**src/rtl/demux_dist.sv**
```systemverilog
// demux_dist: registered 1-to-LANES distributor with per-lane valid/ready
// holding registers, lane occupancy count and illegal-select drop counter.
module demux_dist #(
    parameter int WIDTH = 2,
    parameter int LANES = 31,
    parameter int SELW  = 5
) (
    input  logic                   clk,
    input  logic                   reset,
    input  logic                   in_valid,
    output logic                   in_ready,
    input  logic [SELW-1:0]        in_sel,
    input  logic [WIDTH-1:0]       in_data,
    output logic [LANES-1:0]       out_valid,
    input  logic [LANES-1:0]       out_ready,
    output logic [LANES*WIDTH-1:0] out_data,
    output logic [SELW-1:0]        lane_cnt,
    output logic [7:0]             drop_cnt,
    output logic                   err,
    input  logic                   err_clr
);

    logic [LANES-1:0] sel_oh;
    logic [LANES-1:0] load;
    logic [LANES-1:0] drain;
    logic [LANES-1:0] freed;
    logic             legal;
    logic             acc;
    logic             drop_acc;
    logic             inc;
    logic [SELW-1:0]  dec;

    // One-hot lane decode; an out-of-range select decodes to all zeros.
    always_comb begin
        sel_oh = '0;
        for (int i = 0; i < LANES; i++) begin
            sel_oh[i] = (in_sel == SELW'(i));
        end
    end

    assign legal    = |sel_oh;
    assign in_ready = !legal || |(sel_oh & (~out_valid | out_ready));
    assign acc      = in_valid && in_ready;
    assign load     = acc ? sel_oh : '0;
    assign drain    = out_valid & out_ready;
    assign freed    = drain & ~load;
    assign inc      = |(load & ~drain);
    assign drop_acc = acc && !legal;

    always_comb begin
        dec = '0;
        for (int i = 0; i < LANES; i++) begin
            dec = dec + SELW'(freed[i]);
        end
    end

    always_ff @(posedge clk) begin
        if (reset) begin
            out_valid <= '0;
            out_data  <= '0;
            lane_cnt  <= '0;
        end else begin
            out_valid <= (out_valid & ~drain) | load;
            lane_cnt  <= lane_cnt + SELW'(inc) - dec;
            for (int i = 0; i < LANES; i++) begin
                if (load[i]) begin
                    out_data[i*WIDTH +: WIDTH] <= in_data;
                end
            end
        end
    end

    // A clear in the same cycle as a drop yields a count of one.
    always_ff @(posedge clk) begin
        if (reset) begin
            drop_cnt <= '0;
            err      <= 1'b0;
        end else if (err_clr) begin
            drop_cnt <= drop_acc ? 8'd1 : 8'd0;
            err      <= drop_acc;
        end else if (drop_acc) begin
            if (drop_cnt != 8'hFF) begin
                drop_cnt <= drop_cnt + 8'd1;
            end
            err <= 1'b1;
        end
    end

endmodule

```
**config.mk**
```make
export PLATFORM = ihp-sg13g2
export DESIGN_NAME = demux_dist
export DESIGN_NICKNAME = d
export VERILOG_FILES = /design/src/rtl/demux_dist.sv
export SDC_FILE = /design/constraint.sdc
export NUM_CORES = 1
export LEC_CHECK = 0
export ABC_AREA = 1
export BUFFER_PORTS_ARGS = -buffer_cell sg13g2_buf_2
export CAP_MARGIN = 20
export CORE_UTILIZATION = 25
export DETAILED_ROUTE_END_ITERATION = 16
export PLACE_DENSITY = 0.44
export SLEW_MARGIN = 15
export SYNTH_ARGS = -nofsm -noshare
export SYNTH_HDL_FRONTEND = slang
export SYNTH_SLANG_ARGS = --single-unit
```
**constraint.sdc**
```tcl
create_clock -name clk -period 3.3 [get_ports clk]
set_input_delay 0 -clock clk [delete_from_list [all_inputs] [get_ports clk]]
set_output_delay 0 -clock clk [all_outputs]
set_load 0.02 [all_outputs]
```
### After elaboration in Yosys (flattened, before gate mapping)

Index checks and enable logic that the tools add are counted.

| storage, ports and cells | value |
|---|---|
| bits in registers | 107 |
| input bits | 42 |
| logic and storage cells | 127 |

| operators by class | value |
|---|---|
| add/subtract/negate cells | 33 |
| eq/ne operators | 31 |
| multiplexer cells | 7 |
| bitwise logic cells | 10 |
| reduce and logical (&&, ||, !) cells | 11 |

Operators by type and width:

| operator | count |
|---|---|
| AND 31 bit | 5 |
| adder 5 x 1 -> 5 bit | 27 |
| NOT 31 bit | 3 |
| OR reduction 31 bit | 3 |
| equality test 5 bit (second input constant) | 15 |
| bitwise OR 31 bit | 2 |
| equality test 5 x 4 -> 1 bit (second input constant) | 8 |
| two-way mux 31 bit | 1 |
| two-way mux 8 bit | 3 |
| equality test 5 x 3 -> 1 bit (second input constant) | 4 |
| equality test 5 x 2 -> 1 bit (second input constant) | 2 |
| adder 8 x 1 -> 8 bit (second input constant) | 1 |
| != test 8 bit (second input constant) | 1 |
| adder 4 x 1 -> 5 bit | 1 |
| equality test 5 x 1 -> 1 bit (second input constant) | 1 |
| logical NOT 5 bit | 1 |
| subtractor 5 bit | 1 |
| adder 3 x 1 -> 4 bit | 1 |
| nonzero test 2 bit | 2 |
| adder 2 x 1 -> 3 bit | 1 |
| two-way mux 1 bit | 3 |
| adder 1 x 1 -> 2 bit | 1 |
| logical AND 1 bit | 2 |
| AND reduction 2 bit | 1 |
| other kinds (2) | 2 |

### Depth between registers and ports, before layout

| logic depth | value |
|---|---|
| word-level depth | 40 |
| mapped depth | 46 |
| mapped depth without buffers | 43 |

### Worst setup path before layout

OpenSTA, ideal clock, no wires.

| timing path | value |
|---|---|
| kind | flip-flop to flip-flop |
| start point | register out_valid[14] |
| end point | register lane_cnt[4] |
| data arrival time | 2.910 ns |
| setup slack | 0.272 ns |
| stages on the path, launching flop included | 35 |
| cell sequence | dfrbpq_1 -> nand2b_1 -> nand3_1 -> nand2_1 -> nor2_1 -> nand2_2 -> nor2_2 -> nand2_2 -> buf_8 -> nand2_2 -> buf_8 -> inv_8 -> buf_16 -> nand2_1 -> nand3_1 -> xnor2_1 -> xor2_1 -> inv_1 -> nor2_2 -> inv_1 -> nand2_1 -> nand2_2 -> xnor2_1 -> xor2_1 -> nand2b_1 -> nand2_2 -> a21oi_2 -> inv_2 -> nand2_2 -> nand3_1 -> and2_1 -> xor2_1 -> xor2_1 -> nand2_1 -> nor2b_2 |

| on the way | value |
|---|---|
| word-level cells in the longest chain between the ends | 40 |

Ends and longest elaborated chain:

| element | line | RTL |
|---|---|---|
| start: declaration | 14 | `output logic [LANES-1:0] out_valid,` |
| start signal: assignment | 63 | `out_valid <= (out_valid & ~drain) \| load;` |
| NOT 31 bit * | 42 | `assign in_ready = !legal \|\| \|(sel_oh & (~out_valid \| out_ready));` |
| bitwise OR 31 bit * | 42 |  |
| AND 31 bit * | 42 |  |
| OR reduction 31 bit * | 42 |  |
| logical OR 1 bit * | 42 |  |
| via in_ready | 11 | `output logic in_ready,` |
| logical AND 1 bit * | 43 | `assign acc = in_valid && in_ready;` |
| two-way mux 31 bit * | 44 | `assign load = acc ? sel_oh : '0;` |
| NOT 31 bit | 46 | `assign freed = drain & ~load;` |
| AND 31 bit | 46 |  |
| adder 1 x 1 -> 2 bit | 53 | `dec = dec + SELW'(freed[i]);` |
| adder 2 x 1 -> 3 bit | 53 |  |
| adder 3 x 1 -> 4 bit | 53 |  |
| adder 4 x 1 -> 5 bit | 53 |  |
| adder 5 x 1 -> 5 bit (26 in a row) | 53 |  |
| subtractor 5 bit * | 64 | `lane_cnt <= lane_cnt + SELW'(inc) - dec;` |
| end signal: assignment | 64 |  |
| end: declaration | 17 | `output logic [SELW-1:0] lane_cnt,` |

The timed path passes the listed nets; every way through them passes the cells marked *.
A chain may end at the register's enable or synchronous reset.

### Worst setup path in the final report

| timing path | value |
|---|---|
| start point | input out_ready[28] |
| end point | register lane_cnt[4] |

| on the way | value |
|---|---|
| word-level cells in the longest chain between the ends | 39 |

Ends and longest elaborated chain:

| element | line | RTL |
|---|---|---|
| start: declaration | 15 | `input logic [LANES-1:0] out_ready,` |
| bitwise OR 31 bit | 42 |  |
| AND 31 bit | 42 |  |
| OR reduction 31 bit | 42 |  |
| logical OR 1 bit | 42 |  |
| logical AND 1 bit | 43 |  |
| two-way mux 31 bit | 44 |  |
| NOT 31 bit | 46 |  |
| AND 31 bit | 46 |  |
| adder 1 x 1 -> 2 bit | 53 |  |
| adder 2 x 1 -> 3 bit | 53 |  |
| adder 3 x 1 -> 4 bit | 53 |  |
| adder 4 x 1 -> 5 bit | 53 |  |
| adder 5 x 1 -> 5 bit (26 in a row) | 53 |  |
| subtractor 5 bit * | 64 |  |

Every way passes the cells marked *; elsewhere a longest branch is shown, timed or not.

==> flow_summary.toml <==
[cells_and_area]
final_nets = 1576
area_growth_pct = 44.5
antenna_cells = 0
drive_gt1_frac = 0.218

[floorplan]
tap_cells = 0
chipHeight_microns = 261
placementRows = 59
dieWidth_microns = 261
die_area_sq_um = 68100
ios = 150
core_sq_um = 50300
initial_core_util = 0.254

[sta]
whs_ns = 0.00863
clock.fmax_ghz = 0.302
hold_viol = 0
fin_worst_skew_ns = 0.0208
fin_crit_sh = 1.00
final.setup.worst_slack_ns = -0.0127
tightestPinTransition_ns = 0.285
final_max_slew_viol_count = 0
drv_fanout = 1
finalCriticalPeriod_ns = 3.31
relSlewSlack = 0.886
rsz0062_at_grt = "yes"
setup_viol = 1

[logic_synthesis]
syn_area_per_cell_sq_um = 13.4
synth_seq_area_share = 0.410
ys_ff_latch = 107
synth_cell_type_count = 32
synth_cells = 956
syn_area_sq_um = 12800
yosysWarningCount = 1
synth_flop_cell = "dfrbpq_1"

[critical_path]
cpPeakStageDelay_ns = 0.36
cp_top_family = "simple AND/OR/NAND/NOR gates"
path_class = "in -> reg"
cp.depth = 38
crit_path_frequent_cell = "nand2_2"
cp_max_fo = 4
reg2reg_depth = 36
cp_slowest_cell = "dlygate4sd3_1"
arrival_ns = 3.50
crit_required_ns = 3.48
cp-end-kind = "flop"
cp_num_buf_inv = 11
startpoint_type = "input pin"

[drt]
wl_per_cell_microns = 23.8
ant_nets = 0
vias_per_cell = 4.91
via_count = 7548
drt_pass1_iterations = 4
drc_errors = 0
postRouteWirelength_microns = 36600
drtIter0Drc = 231

[grt]
first_global_vias = 7780
gr-total-overflow = 0
antenna_found_initial = 0
grt_pass1_wl_microns = 53700
grt_max_degree = 17
track_usage = 0.0705

[clock_network]
clk_pin_slew_ns = 0.03
clk-insertion-delay-late_ns = 0.32
cts_tree = "done"
cts_buffers = 17
cts_sinks = 107
cts_root_buf = "buf_8"
cts_max_path_buffers = 2
cts_htree_levels = 4

[place]
pre_cts_slack_ns = -0.337
dp_hpwl_microns = 30800
routabilityCongestion = 0.505
port_buffers = 149

[status]
status = "finished with violations"
failed_checks = "max-fanout violations, negative setup slack"

[power_and_ir_drop]
p_per_area_nw_per_um2 = 208
vdd_ir_drop_max_uv = 6480
leakage_uw = 2.07

[flow_run]
maxCapViolations = 0

[worst_hold_path]
min_delay_path_depth = 4
min_path_type = "in -> reg"
## layer usage
layer	routed length (microns)	global-route usage	share of wire	up-vias
Metal4	386	0.000696	0.011	2
Metal5	4	0	0.00011	-
Metal3	16400	0.116	0.45	58
Metal2	19800	0.170	0.54	3256
Metal1	-	-	-	4232
## cells in the mapped netlist (all sizes together) (3+ instances only)
library cell  count  share of area
a21oi           126          0.093
a22oi             4         0.0034
buf              29          0.029
dfrbpq          107           0.41
inv             110          0.051
nand2           208           0.13
nand2b           32          0.023
nand3            75          0.053
nand3b            3         0.0030
nand4             6         0.0051
nor2             80          0.052
nor2b            26          0.020
nor3             21          0.018
o21ai            77          0.055
xnor2            27          0.031
xor2             21          0.024
## layout make-up
class | instances | area, sq um
Timing Repair Buffer | 482 | 4310
Clock inverter | 5 | 27.2
Multi-Input combinational cell | 709 | 6700
Tie cell | 107 | 777
Fill cell | 3392 | 31900
Sequential cell | 107 | 5240
Clock buffer | 17 | 749
Inverter | 110 | 660
## cell usage in the layout, fill, tap and decap left out, types with 2 or more instances in the layout
master,count
dlygate4sd3_1,33
buf_4,11
nor2_2,35
buf_1,264
nand2b_1,29
nand2_1,152
nand2b_2,3
nand3b_1,3
nor3_1,14
inv_8,3
buf_2,166
tiehi,107
nor2b_1,17
nand4_1,6
nor2b_2,9
xor2_1,21
o21ai_1,77
a21oi_2,11
nor2_1,45
a22oi_1,4
xnor2_1,27
a21oi_1,115
nor3_2,7
inv_4,2
buf_8,9
nand2_2,56
inv_1,103
inv_2,7
buf_16,16
dfrbpq_1,107
nand3_1,75
## state kept, by name, summed over array words and instances, names as in the netlist
| register | count |
|---|---|
| drop_cnt | 8 |
| lane_cnt | 5 |
| out_valid | 31 |
| err | 1 |
| out_data | 62 |
## through the flow
| stage | std cells | power, uW | utilization | area [sq um] | TNS [ns] |
|---|---|---|---|---|---|
| after global routing | 1537 | 4030 | 0.367 | 18500 | -0.870 |
| after CTS | 1518 | 3850 | 0.360 | 18100 | 0 |
| after floorplan | 1062 | 2370 | - | 13500 | 0 |
| final | 1537 | 3840 | 0.367 | 18500 | -0.0127 |
| after detailed placement | 1437 | 2630 | 0.328 | 16500 | -0.815 |
| after global placement | 1437 | 2620 | 0.328 | 16500 | -0.771 |
## worst paths after layout
| check | start | end | slack (ns) |
|---|---|---|---|
| setup reg to reg | out_valid[28]$_SDFF_PP0_ | lane_cnt[4]$_SDFF_PP0_ | 0.01 |
| hold reg to reg | out_data[1]$_SDFFE_PP0P_ | out_data[1]$_SDFFE_PP0P_ | 0.29 |
| setup / recovery | out_ready[28] | lane_cnt[4]$_SDFF_PP0_ | -0.01 |
| hold / removal | out_ready[21] | out_valid[21]$_SDFF_PP0_ | 0.009 |
## where the power goes
group | internal, uW | total [uW] | switching [uW]
clock network | 732 | 1140 | 410
registers | 1810 | 1830 | 20.0
logic | 400 | 864 | 463
total | 2940 | 3840 | 894
## kinds of logic (layout without fill, tap and decap cells)
group | count (synthesis) | count (layout) | share of synthesized area
and+or+nand+nor | 453 | 453 | 0.302
xor gates and xnor gates | 48 | 48 | 0.0545
other | 1 | 107 | 0.000568
buffers and inverters | 139 | 614 | 0.0804
AOI/OAI and AO/OA | 208 | 208 | 0.152
DFF | 107 | 107 | 0.410
## worst min-delay path, stage by stage
cell and delay, ns:
buf_2 0.06, inv_1 0.06, nand2_1 0.07, a21oi_1 0.07
## what timing repair did
action,4_1_cts,5_1_grt
pin swaps,34,44
hold buffers,33,0
gates resized for setup,21,47
hold endpoints to repair,35,0
setup buffers,26,19
endpoints found under the setup margin,3,4
Power figures use the tool's default switching activity.
